==> src/rtl/multicycle_step_controller.sv <==
// Step sequencer for the multicycle RISC core: owns the step counter, latches the
// opcode fields during decode and issues the per-step datapath strobes.
module multicycle_step_controller #(
  parameter int MAX_STEP = 4
) (
  input  logic       clk,
  input  logic       Rst,
  input  logic [4:0] InsM,
  input  logic [2:0] InsC,
  input  logic [1:0] InsL,
  input  logic       Flag_C,
  input  logic       Flag_Z,
  output logic [2:0] Cnt,
  output logic       IR_Load,
  output logic       PC_Inc,
  output logic       Buff_PC,
  output logic       PC_Load,
  output logic       Reg_Write,
  output logic       Mem_Read,
  output logic       Mem_Write,
  output logic       Flag_Write,
  output logic       Out_En,
  output logic       Halt,
  output logic       Illegal
);

  localparam logic [0:0] ST_RUN  = 1'b0;
  localparam logic [0:0] ST_HALT = 1'b1;

  localparam logic [3:0] CL_RW2 = 4'd0;
  localparam logic [3:0] CL_ALU = 4'd1;
  localparam logic [3:0] CL_CMP = 4'd2;
  localparam logic [3:0] CL_LDR = 4'd3;
  localparam logic [3:0] CL_STR = 4'd4;
  localparam logic [3:0] CL_BCC = 4'd5;
  localparam logic [3:0] CL_JMP = 4'd6;
  localparam logic [3:0] CL_JAL = 4'd7;
  localparam logic [3:0] CL_OUT = 4'd8;
  localparam logic [3:0] CL_HLT = 4'd9;
  localparam logic [3:0] CL_ILL = 4'd10;

  localparam logic [2:0] WD_STEP = 3'(MAX_STEP);

  // No encoding is a true NOP; the reset value is always overwritten at Cnt==1 before use.
  localparam logic [4:0] NOP_M = 5'b00000;
  localparam logic [2:0] NOP_C = 3'b000;
  localparam logic [1:0] NOP_L = 2'b00;

  logic [2:0] cnt_q, cnt_d;
  logic [0:0] state_q, state_d;
  logic [4:0] op_m_q, op_m_d;
  logic [2:0] op_c_q, op_c_d;
  logic [1:0] op_l_q, op_l_d;

  logic [3:0] cls_s;
  logic [2:0] last_s;
  logic       taken_s;
  logic       halt_entry_s;
  logic       ir_s, pci_s, buff_s, pcl_s, rw_s, mr_s, mw_s, fw_s, oe_s, ill_s;

  // Instruction class from the latched opcode fields
  always_comb begin
    cls_s = CL_ILL;
    case (op_m_q)
      5'b00001, 5'b00010, 5'b01011: cls_s = CL_RW2;
      5'b00000, 5'b00111, 5'b01000: cls_s = CL_ALU;
      5'b00011:                     cls_s = CL_LDR;
      5'b00100:                     cls_s = (op_l_q == 2'b00) ? CL_LDR : CL_ILL;
      5'b00101:                     cls_s = CL_STR;
      5'b00110: begin
        if (op_l_q == 2'b00) begin
          cls_s = CL_STR;
        end else if (op_l_q == 2'b01) begin
          cls_s = CL_CMP;
        end else begin
          cls_s = CL_ILL;
        end
      end
      5'b11000:                     cls_s = (op_c_q[2] == 1'b0) ? CL_BCC : CL_ILL;
      5'b11001:                     cls_s = (op_c_q == 3'b110) ? CL_JMP : CL_ILL;
      5'b10000, 5'b10011:           cls_s = CL_JMP;
      5'b10001, 5'b10010:           cls_s = CL_JAL;
      5'b11100: begin
        if (op_l_q == 2'b00) begin
          cls_s = CL_OUT;
        end else if (op_l_q == 2'b01) begin
          cls_s = CL_HLT;
        end else begin
          cls_s = CL_ILL;
        end
      end
      default:                      cls_s = CL_ILL;
    endcase
  end

  // Branch condition evaluated against the live flags during step 2
  always_comb begin
    case (op_c_q)
      3'b011:  taken_s = ~Flag_C;
      3'b010:  taken_s = Flag_C;
      3'b001:  taken_s = Flag_Z;
      3'b000:  taken_s = ~Flag_Z;
      default: taken_s = 1'b0;
    endcase
  end

  // Per-step strobes before reset gating
  always_comb begin
    ir_s   = 1'b0;
    pci_s  = 1'b0;
    buff_s = 1'b0;
    pcl_s  = 1'b0;
    rw_s   = 1'b0;
    mr_s   = 1'b0;
    mw_s   = 1'b0;
    fw_s   = 1'b0;
    oe_s   = 1'b0;
    ill_s  = 1'b0;
    case (cls_s)
      CL_ALU, CL_STR, CL_JAL: last_s = 3'd3;
      CL_LDR:                 last_s = 3'd4;
      default:                last_s = 3'd2;
    endcase
    if (state_q == ST_RUN && cnt_q == 3'd0) begin
      ir_s  = 1'b1;
      pci_s = 1'b1;
    end else if (state_q == ST_RUN && cnt_q >= 3'd2) begin
      case (cls_s)
        CL_RW2: rw_s = (cnt_q == 3'd2);
        CL_ALU: begin
          fw_s = (cnt_q == 3'd2);
          rw_s = (cnt_q == 3'd3);
        end
        CL_CMP: fw_s = (cnt_q == 3'd2);
        CL_LDR: begin
          mr_s = (cnt_q == 3'd3);
          rw_s = (cnt_q == 3'd4);
        end
        CL_STR: mw_s  = (cnt_q == 3'd3);
        CL_BCC: pcl_s = (cnt_q == 3'd2) && taken_s;
        CL_JMP: pcl_s = (cnt_q == 3'd2);
        CL_JAL: begin
          rw_s  = (cnt_q == 3'd2);
          pcl_s = (cnt_q == 3'd3);
        end
        CL_OUT: oe_s  = (cnt_q == 3'd2);
        CL_ILL: ill_s = (cnt_q == 3'd2);
        default: ill_s = 1'b0;
      endcase
      buff_s = (cls_s != CL_HLT) && (cnt_q == last_s);
      // Watchdog: a runaway step count closes the instruction and flags it
      if (!buff_s && cls_s != CL_HLT && cnt_q >= WD_STEP) begin
        buff_s = 1'b1;
        ill_s  = 1'b1;
      end else begin
        ill_s  = ill_s;
      end
    end else begin
      ir_s = 1'b0;
    end
  end

  assign halt_entry_s = (state_q == ST_RUN) && (cnt_q == 3'd2) && (cls_s == CL_HLT);

  // Step counter, run/halt state and opcode latch next-state
  always_comb begin
    cnt_d   = cnt_q;
    state_d = state_q;
    op_m_d  = op_m_q;
    op_c_d  = op_c_q;
    op_l_d  = op_l_q;
    if (state_q == ST_HALT) begin
      cnt_d = cnt_q;
    end else if (halt_entry_s) begin
      state_d = ST_HALT;
    end else if (buff_s) begin
      cnt_d = 3'd0;
    end else begin
      cnt_d = cnt_q + 3'd1;
    end
    if (state_q == ST_RUN && cnt_q == 3'd1) begin
      op_m_d = InsM;
      op_c_d = InsC;
      op_l_d = InsL;
    end else begin
      op_m_d = op_m_q;
    end
  end

  // State registers with synchronous reset
  always_ff @(posedge clk) begin
    if (Rst) begin
      cnt_q   <= 3'd0;
      state_q <= ST_RUN;
      op_m_q  <= NOP_M;
      op_c_q  <= NOP_C;
      op_l_q  <= NOP_L;
    end else begin
      cnt_q   <= cnt_d;
      state_q <= state_d;
      op_m_q  <= op_m_d;
      op_c_q  <= op_c_d;
      op_l_q  <= op_l_d;
    end
  end

  assign Cnt        = cnt_q;
  assign IR_Load    = ir_s   & ~Rst;
  assign PC_Inc     = pci_s  & ~Rst;
  assign Buff_PC    = buff_s & ~Rst;
  assign PC_Load    = pcl_s  & ~Rst;
  assign Reg_Write  = rw_s   & ~Rst;
  assign Mem_Read   = mr_s   & ~Rst;
  assign Mem_Write  = mw_s   & ~Rst;
  assign Flag_Write = fw_s   & ~Rst;
  assign Out_En     = oe_s   & ~Rst;
  assign Halt       = (state_q == ST_HALT) & ~Rst;
  assign Illegal    = ill_s  & ~Rst;

endmodule

==> config.mk <==
export PLATFORM = asap7
export DESIGN_NAME = multicycle_step_controller
export DESIGN_NICKNAME = d
export VERILOG_FILES = /design/src/rtl/multicycle_step_controller.sv
export SDC_FILE = /design/constraint.sdc
export NUM_CORES = 1
export LEC_CHECK = 0
export BUFFER_PORTS_ARGS = -buffer_cell BUFx4_ASAP7_75t_R
export CAP_MARGIN = 20
export CORE_MARGIN = 2
export CORE_UTILIZATION = 45
export CORNER = WC
export DETAILED_ROUTE_END_ITERATION = 10
export PLACE_DENSITY_LB_ADDON = 0.08
export SETUP_SLACK_MARGIN = 20.0
export SYNTH_ARGS = -nofsm -noshare
export SYNTH_HDL_FRONTEND = slang
export SYNTH_SLANG_ARGS = --single-unit
export TNS_END_PERCENT = 5
==> constraint.sdc <==
# times in ps, capacitances in fF
create_clock -name clk -period 910 [get_ports clk]
set_input_delay 273 -clock clk [delete_from_list [all_inputs] [get_ports clk]]
set_output_delay 273 -clock clk [all_outputs]
set_load 2 [all_outputs]
==> flow_metrics.env, run 1 <==
export IMPL_ant_nets=0
export IMPL_start_kind="register"
export IMPL_cp_top_family="simple AND/OR/NAND/NOR gates"
export IMPL_synth_comb_area_leader="simple AND/OR/NAND/NOR gates"
export IMPL_diodes=0
export IMPL_maxSlewHeadroom_pct=22.9
export IMPL_ys_seq_area_share_pct=19.3
export IMPL_wl_microns=477
export IMPL_syn_nets=202
export IMPL_synth_xor_area_share_pct=2.27
export IMPL_crit_slowest_cell="DFFHQNx2"
export IMPL_portBuffers=27
export IMPL_grt_setup_unrepaired="true"
export IMPL_die_h_microns=10.9
export IMPL_fmax_mhz=1130
export IMPL_hpwl_microns=357
export IMPL_pin_count=28
export IMPL_finalWeightedCongestion=0.578
export IMPL_ir_drop_mv=1.34
export IMPL_stdcell_count=275
export IMPL_crit_required_ps=637
export IMPL_synth_cell_area_sq_um=21.2
export IMPL_gr_total_overflow=0
export IMPL_dp_cells=243
export IMPL_grt_pass1_vias=1642
export IMPL_place_area_sq_um=23.7
export IMPL_grt_usage_pct=4.60
export IMPL_cp_num_buf_inv=2
export IMPL_fillCellCount=251
export IMPL_period_minus_slack_ps=884
export IMPL_final_util_pct=60.4
export IMPL_setup_viol=0
export IMPL_drt_iter0_drc=51
export IMPL_cts_tree="done"
export IMPL_worstSetupPathType="reg -> out"
export IMPL_synthSimpleGateAreaFrac_pct=39.5
export IMPL_final_cell_area_sq_um=26.6
export IMPL_yosys_warnings=1
export IMPL_power_leakage_nw=358
export IMPL_drive_gt1_share_pct=47.6
export IMPL_power_density_nw_per_um2=7170
export IMPL_period_share_pct=97.1
export IMPL_hold_buffers=0
export IMPL_dieArea_sq_um=118
export IMPL_synth_compound_area_share_pct=25.4
export IMPL_grt_pass1_wl_microns=751
export IMPL_first_pass_iters=4
export IMPL_end_kind="output port"
export IMPL_synthAdderAreaFrac_pct=0
export IMPL_via_per_inst=6.71
export IMPL_core_area_sq_um=44.1
export IMPL_die_w_microns=10.9
export IMPL_final_nets=242
export IMPL_maxCapViolCount=0
export IMPL_yosys_most_used_dff="DFFHQNx1"
export IMPL_vias=1845
export IMPL_synthCells=188
export IMPL_outcome="completed"
export IMPL_grt_max_degree=21
export IMPL_drcViolationCount=0
export IMPL_layout_common_cells="BUFx2 (25), BUFx4 (25), NAND2x1 (17)"
export IMPL_crit_path_max_fanout=5
export IMPL_num_rows=24
export IMPL_path_cells="BUFx3 > OR4x1 > AO221x1 > AO22x2 > OR5x1 > OAI21x1 > AND4x2 > OA21x2 > BUFx4f"
export IMPL_insertion_delay_ps=62
export IMPL_yosysUniqueCellTypes=31
export IMPL_cts_root_buf="BUFx2"
export IMPL_worstPathArrival_ps=611
export IMPL_cpPeakStageDelay_ps=115
export IMPL_finalHoldViolations=0
export IMPL_cts_made_buffers=3
export IMPL_synthToLayoutAreaGrowth_pct=25.8
export IMPL_skew_ps=4.54
export IMPL_syn_avg_cell_area_sq_um=0.113
export IMPL_htree_levels=1
export IMPL_fin_tns_setup_ps=0
export IMPL_final_hold_worst_slack_ps=121
export IMPL_synthArstFlopShare_pct=0
export IMPL_clockBufferDepth=2
export IMPL_clk_pin_slew_ps=40
export IMPL_cts_sinks=14
export IMPL_wl_per_cell_microns=1.73
export IMPL_start_util_pct=48.0
export IMPL_ys_ff_latch=14
export IMPL_maxSlewViolCount=0
export IMPL_hold_path_class="reg -> reg"
export IMPL_worst_pin_slew_ps=247
[Yosys cell counts (4+ instances only)]
cell	n	area, sq um
BUFx2	19	1.39
OAI21x1	6	0.700
AO21x1	4	0.350
OA21x2	5	0.510
AND5x1	6	0.700
NAND2x1	18	1.57
OR4x1	4	0.408
NOR2x1	9	0.787
OR3x1	9	0.787
NOR3x1	4	0.642
AND2x2	13	1.14
OA211x2	11	1.28
AO32x1	5	0.583
AND3x1	13	1.14
BUFx3	4	0.350
AND4x1	7	0.714
DFFHQNx1	14	4.08
INVx1	14	0.612
[power by group]
group           total [W]  switching (W)  internal, W  leakage (nW)
Combinational    0.000143      0.0000689    0.0000740           312
Clock          0.00000875     0.00000455   0.00000419          4.71
Sequential      0.0000389      0.0000118    0.0000270          40.6
Total            0.000191      0.0000853     0.000105           358
[worst paths after layout]
check,start,end,slack [ps],cells past startpoint
worst max register to register,op_m_q[3],Cnt[1],353,9
worst min register to register,state_q,Cnt[2],121,2
worst min-delay path,state_q,Cnt[2],121,2
worst max-delay path,op_m_q[3],Buff_PC,26,9
[kinds of logic after synthesis]
family | count (synthesis)
buf+inv | 41
flops | 14
simple gates | 87
compound gates | 43
xor+xnor | 3
[metal layers]
layer / GRT usage [%] / up-vias / wire length [microns]
M2: 10.8 / 960 / 195
M7: 0 / - / 0
M5: 1.16 / 0 / 12
M4: 1.43 / 19 / 36
M3: 8.83 / 114 / 232
M6: 0 / 0 / 0
M1: - / 752 / -
[metrics by stage]
stage          setup slack [ps]  total power, W
6_report                   26.4        0.000191
5_1_grt                    12.4        0.000198
4_1_cts                    22.8        0.000180
3_5_place_dp               29.0        0.000161
3_3_place_gp               37.1        0.000160
2_1_floorplan               125        0.000152
[worst reg2reg max path, stage by stage (launching register included)]
cell,delay (ps)
DFFHQNx2,115
BUFx3,42
OR4x1,65
AO221x1,57
AO22x2,51
OR5x1,76
OAI21x1,16
AND4x2,61
BUFx2,42
AOI211x1,26
[registers in the layout (all words and copies together) (netlist names)]
name / cells
op_m_q: 5
Cnt: 3
op_c_q: 3
op_l_q: 2
state_q: 1
[area by class of cell]
class	count	area, sq um	share of cell area (%)
clock buffers	4	0.335	1.26
inverters	15	0.744	2.79
multi-input cells	133	14.3	53.6
flip-flops and latches	14	4.13	15.5
well taps	48	1.40	5.26
repair buffers	61	5.73	21.5
[timing repair]
action | in CTS | in global routing
gates cloned | 0 | 1
setup endpoints to repair | 3 | 2
gates resized for setup | 6 | 9
setup buffers | 15 | 12
pin swaps | 4 | 7
No activity file was read; power rests on OpenSTA's default activity.
==> inputs of run 2 (changes only) <==
--- a/config.mk
+++ b/config.mk
@@ -5,14 +5,14 @@
 export SDC_FILE = /design/constraint.sdc
 export NUM_CORES = 1
 export LEC_CHECK = 0
-export BUFFER_PORTS_ARGS = -buffer_cell BUFx4_ASAP7_75t_R
-export CAP_MARGIN = 20
+export CAP_MARGIN = 30
 export CORE_MARGIN = 2
 export CORE_UTILIZATION = 45
 export CORNER = WC
 export DETAILED_ROUTE_END_ITERATION = 10
+export DONT_BUFFER_PORTS = 1
 export PLACE_DENSITY_LB_ADDON = 0.08
-export SETUP_SLACK_MARGIN = 20.0
+export SETUP_SLACK_MARGIN = 30.0
 export SYNTH_ARGS = -nofsm -noshare
 export SYNTH_HDL_FRONTEND = slang
 export SYNTH_SLANG_ARGS = --single-unit
==> flow_metrics.env, run 2 (synthesized netlist as in run 1, its figures left out) <==
export IMPL_outcome="completed"
export IMPL_path_cells="BUFx3 > AND5x1 > AO32x1 > OR3x2 > OR5x1 > OAI21x1 > AND4x2 > OA21x2"
export IMPL_cts_tree="done"
export IMPL_diodes=0
export IMPL_cts_sinks=14
export IMPL_wl_m3_microns=207
export IMPL_fillCellCount=243
export IMPL_ir_drop_mv=1.19
export IMPL_start_util_pct=48.0
export IMPL_grt_setup_unrepaired="true"
export IMPL_crit_slowest_cell="DFFHQNx2"
export IMPL_final_nets=202
export IMPL_power_frac_comb_pct=72.7
export IMPL_hpwl_microns=349
export IMPL_fmax_mhz=1150
export IMPL_cts_root_buf="BUFx2"
export IMPL_insertion_delay_ps=63
export IMPL_start_kind="register"
export IMPL_largest_register="op_m_q"
export IMPL_p_clk_share_pct=5.1
export IMPL_maxCapViolCount=0
export IMPL_crit_required_ps=637
export IMPL_grt_max_degree=21
export IMPL_top_layer="M5"
export IMPL_period_share_pct=95.8
export IMPL_power_switching_w=0.0000809
export IMPL_skew_ps=6.97
export IMPL_end_kind="output port"
export IMPL_cts_made_buffers=3
export IMPL_die_w_microns=10.9
export IMPL_drcViolationCount=0
export IMPL_hold_path_class="reg -> reg"
export IMPL_wl_microns=445
export IMPL_htree_levels=1
export IMPL_drive_gt1_share_pct=35.3
export IMPL_cp_num_buf_inv=1
export IMPL_gr_total_overflow=0
export IMPL_final_common_cell="NAND2x1"
export IMPL_grt_pass1_vias=1505
export IMPL_core_area_sq_um=44.1
export IMPL_maxSlewHeadroom_pct=23.7
export IMPL_finalWeightedCongestion=0.585
export IMPL_final_util_pct=51.2
export IMPL_final_hold_worst_slack_ps=121
export IMPL_num_rows=24
export IMPL_first_pass_iters=3
export IMPL_drt_m2_wl_microns=173
export IMPL_swShare_pct=46.2
export IMPL_p_int_w=0.0000939
export IMPL_fin_tns_setup_ps=0
export IMPL_die_h_microns=10.9
export IMPL_wl_per_cell_microns=1.89
export IMPL_period_minus_slack_ps=872
export IMPL_maxSlewViolCount=0
export IMPL_vias=1661
export IMPL_dr_wl_m4_microns=44
export IMPL_clockBufferDepth=2
export IMPL_dieArea_sq_um=118
export IMPL_clk_pin_slew_ps=43
export IMPL_worstPathArrival_ps=599
export IMPL_portBuffers=0
export IMPL_setup_viol=0
export IMPL_hold_buffers=0
export IMPL_seq_power_share_pct=22.2
export IMPL_drt_iter0_drc=23
export IMPL_layout_common_cells="NAND2x1 (17), INVx1 (14), BUFx2 (14)"
export IMPL_pin_count=28
export IMPL_worstSetupPathType="reg -> out"
export IMPL_largest_reg_flops=5
export IMPL_worst_pin_slew_ps=244
export IMPL_ant_nets=0
export IMPL_grt_usage_pct=4.39
export IMPL_via_per_inst=7.07
export IMPL_cpPeakStageDelay_ps=120
export IMPL_synthToLayoutAreaGrowth_pct=6.61
export IMPL_power_density_nw_per_um2=7760
export IMPL_crit_path_max_fanout=5
export IMPL_finalHoldViolations=0
export IMPL_power_leakage_nw=257
export IMPL_grt_pass1_wl_microns=705
export IMPL_cp_top_family="simple AND/OR/NAND/NOR gates"
-- run 2: timing repair --
action                                  4_1_cts  5_1_grt
endpoints found under the setup margin        2        2
gates resized for setup                       4        6
pin swaps                                     1        3
setup buffers                                12        3
gates cloned                                  0        0
-- run 2: path summary, 6_finish.rpt --
check                                from       to  slack, ps  depth (start not counted)
worst max-delay path            op_m_q[0]  Buff_PC         38                          8
worst min-delay path              state_q   Cnt[2]        121                          2
worst max register to register  op_m_q[0]   Cnt[1]        340                          9
worst min register to register    state_q   Cnt[2]        121                          2
-- run 2: worst register-to-register path, stage by stage, from the launching register on --
cell and delay (ps):
DFFHQNx2 120, BUFx3 49, AND5x1 36, AO32x1 56, OR3x2 72, OR5x1 83, OAI21x1 16, AND4x2 60
BUFx2 41, AOI211x1 28
-- run 2: metrics by stage --
stage | setup slack (ps) | cells | cell area, sq um | total power (W)
detailed placement | 53.3 | 216 | 20.8 | 0.000153
global placement | 58.1 | 216 | 20.8 | 0.000153
finish | 38.2 | 235 | 22.6 | 0.000175
global route | 24.0 | 235 | 22.6 | 0.000183
CTS | 31.5 | 232 | 22.2 | 0.000172
floorplan | 125 | 188 | 21.2 | 0.000152
-- run 2: final cells by class --
class	count	area [sq um]	area share [%]
inverter	15	0.685	3.04
timing repair buffer	21	1.74	7.69
tap	48	1.40	6.21
clock buffer	4	0.335	1.49
multi-input combinational	133	14.3	63.3
sequential	14	4.11	18.2
-- run 2: power by group through the flow --
stage / logic (W) / clock network (W) / registers (W)
finish: 0.000127 / 0.00000886 / 0.0000389
global placement: 0.000112 / 0 / 0.0000410
floorplan: 0.000118 / 0 / 0.0000335
detailed placement: 0.000112 / 0 / 0.0000413
global route: 0.000133 / 0.00000954 / 0.0000398
CTS: 0.000124 / 0.00000890 / 0.0000388
-- run 2: layer usage --
| layer | global-route usage (%) | vias to the layer above |
|---|---|---|
| M7 | 0 | - |
| M6 | 0 | 0 |
| M5 | 1.57 | 0 |
| M4 | 1.93 | 23 |
| M3 | 8.53 | 95 |
| M2 | 9.25 | 871 |
| M1 | - | 672 |
==> inputs of run 3 (changes only) <==
--- a/config.mk
+++ b/config.mk
@@ -5,9 +5,10 @@
 export SDC_FILE = /design/constraint.sdc
 export NUM_CORES = 1
 export LEC_CHECK = 0
+export ABC_CLOCK_PERIOD_IN_PS = 910
 export CAP_MARGIN = 30
 export CORE_MARGIN = 2
-export CORE_UTILIZATION = 45
+export CORE_UTILIZATION = 63
 export CORNER = WC
 export DETAILED_ROUTE_END_ITERATION = 10
 export DONT_BUFFER_PORTS = 1
==> flow_metrics.env, run 3 (synthesized netlist as in run 1, its figures left out) <==
export IMPL_outcome="completed"
export IMPL_vias=1805
export IMPL_pin_count=28
export IMPL_crit_slowest_cell="DFFHQNx2"
export IMPL_drive_gt1_share_pct=40.3
export IMPL_via_per_inst=7.65
export IMPL_dieArea_sq_um=95.9
export IMPL_hold_path_startpoint="state_q"
export IMPL_cts_tree="done"
export IMPL_maxSlewHeadroom_pct=21.8
export IMPL_power_w=0.000181
export IMPL_dr_wl_m4_microns=59
export IMPL_core_area_sq_um=30.9
export IMPL_worst_pin_slew_ps=250
export IMPL_start_kind="register"
export IMPL_drt_m2_wl_microns=157
export IMPL_skew_ps=4.29
export IMPL_final_common_cell="BUFx2"
export IMPL_worstSetupPathType="reg -> out"
export IMPL_top_layer="M5"
export IMPL_cts_made_buffers=3
export IMPL_cts_sinks=14
export IMPL_synthToLayoutAreaGrowth_pct=10.1
export IMPL_largest_reg_flops=5
export IMPL_num_rows=20
export IMPL_finalWeightedCongestion=0.513
export IMPL_htree_levels=1
export IMPL_final_nets=211
export IMPL_hold_path_class="reg -> reg"
export IMPL_fmax_mhz=1140
export IMPL_power_density_nw_per_um2=7780
export IMPL_grt_usage_pct=5.25
export IMPL_setup_viol=0
export IMPL_r2r_start="op_m_q[1]"
export IMPL_grt_setup_unrepaired="true"
export IMPL_drt_iter0_drc=21
export IMPL_wl_m3_microns=217
export IMPL_crit_required_ps=637
export IMPL_diodes=0
export IMPL_grt_pass1_wl_microns=702
export IMPL_insertion_delay_ps=62
export IMPL_period_share_pct=96.2
export IMPL_die_h_microns=9.79
export IMPL_drcViolationCount=0
export IMPL_first_pass_iters=4
export IMPL_path_cells="BUFx3 > AND2x2 > AND5x2 > AOI221x1 > AO22x2 > OR5x1 > OAI21x1 > AND4x2 > OA21x2"
export IMPL_crit_path_max_fanout=7
export IMPL_cp_startpoint="op_m_q[1]"
export IMPL_period_minus_slack_ps=875
export IMPL_hpwl_microns=329
export IMPL_fillCellCount=145
export IMPL_finalHoldViolations=0
export IMPL_maxCapViolCount=0
export IMPL_fin_tns_setup_ps=0
export IMPL_portBuffers=0
export IMPL_end_kind="output port"
export IMPL_layout_common_cells="BUFx2 (24), NAND2x1 (17), AND3x1 (13), AND2x2 (13), INVx1 (12)"
export IMPL_maxSlewViolCount=0
export IMPL_die_w_microns=9.79
export IMPL_worstPathArrival_ps=602
export IMPL_ir_drop_mv=4.92
export IMPL_start_util_pct=68.4
export IMPL_cts_root_buf="BUFx2"
export IMPL_clockBufferDepth=2
export IMPL_wl_per_cell_microns=1.90
export IMPL_ant_nets=0
export IMPL_clk_pin_slew_ps=39
export IMPL_hold_buffers=0
export IMPL_grt_pass1_vias=1563
export IMPL_grt_max_degree=21
export IMPL_largest_register="op_m_q"
export IMPL_wl_microns=448
export IMPL_cpPeakStageDelay_ps=115
export IMPL_power_leakage_nw=273
export IMPL_gr_total_overflow=0
[run 3: cell types whose count changed in the layout (fill, tap and decap cells not counted), sizes merged]
cell,before,now
BUF,25,34
[run 3: cell type report]
type	instances	area [sq um]	area share (%)
Sequential cell	14	4.13	17.7
Inverter	15	0.714	3.07
Multi-Input combinational cell	133	14.5	62.1
Clock buffer	4	0.335	1.44
Tap cell	40	1.17	5.01
Timing Repair Buffer	30	2.49	10.7
[run 3: metrics by stage]
| step | worst slack, ps | utilization [%] | hold WS [ps] | instances | instance area [sq um] |
|---|---|---|---|---|---|
| 3_5_place_dp | 59.3 | 66.8 | 123 | 209 | 20.7 |
| 2_1_floorplan | 125 | - | 113 | 188 | 21.2 |
| 3_3_place_gp | 63.9 | 66.8 | 119 | 209 | 20.7 |
| 5_1_grt | 21.7 | 75.4 | 126 | 236 | 23.3 |
| 6_report | 34.5 | 75.4 | 122 | 236 | 23.3 |
| 4_1_cts | 33.5 | 70.8 | 122 | 223 | 21.9 |
[run 3: metal layers]
layer	track usage (%)	vias up
M1	-	690
M2	11.9	933
M3	10.1	162
M4	2.12	20
M5	1.35	0
M6	0	0
M7	0	-
[run 3: repair_timing]
| item | in CTS | in global routing |
|---|---|---|
| setup endpoints to repair | 2 | 2 |
| resized for setup | 5 | 7 |
| pin swaps | 1 | 6 |
| setup buffers | 10 | 13 |
[run 3: worst paths after layout]
check	slack, ps	end	cells after the start
max	35	Buff_PC	9
min	122	Cnt[2]	2
max reg2reg	337	Cnt[1]	10
min reg2reg	122	Cnt[2]	2
[run 3: where the power goes]
group | switching (W) | internal [W] | total, W
Combinational | 0.0000655 | 0.0000662 | 0.000132
Clock | 0.00000451 | 0.00000419 | 0.00000871
Sequential | 0.0000136 | 0.0000270 | 0.0000406
[run 3: critical path: cells and delay by family, from the launching register on]
kind / cells / cell delay, ps
and+or+nand+nor: 4 / 234
AOI/OAI and AO/OA: 4 / 150
DFF: 1 / 115
buffers and inverters: 1 / 40
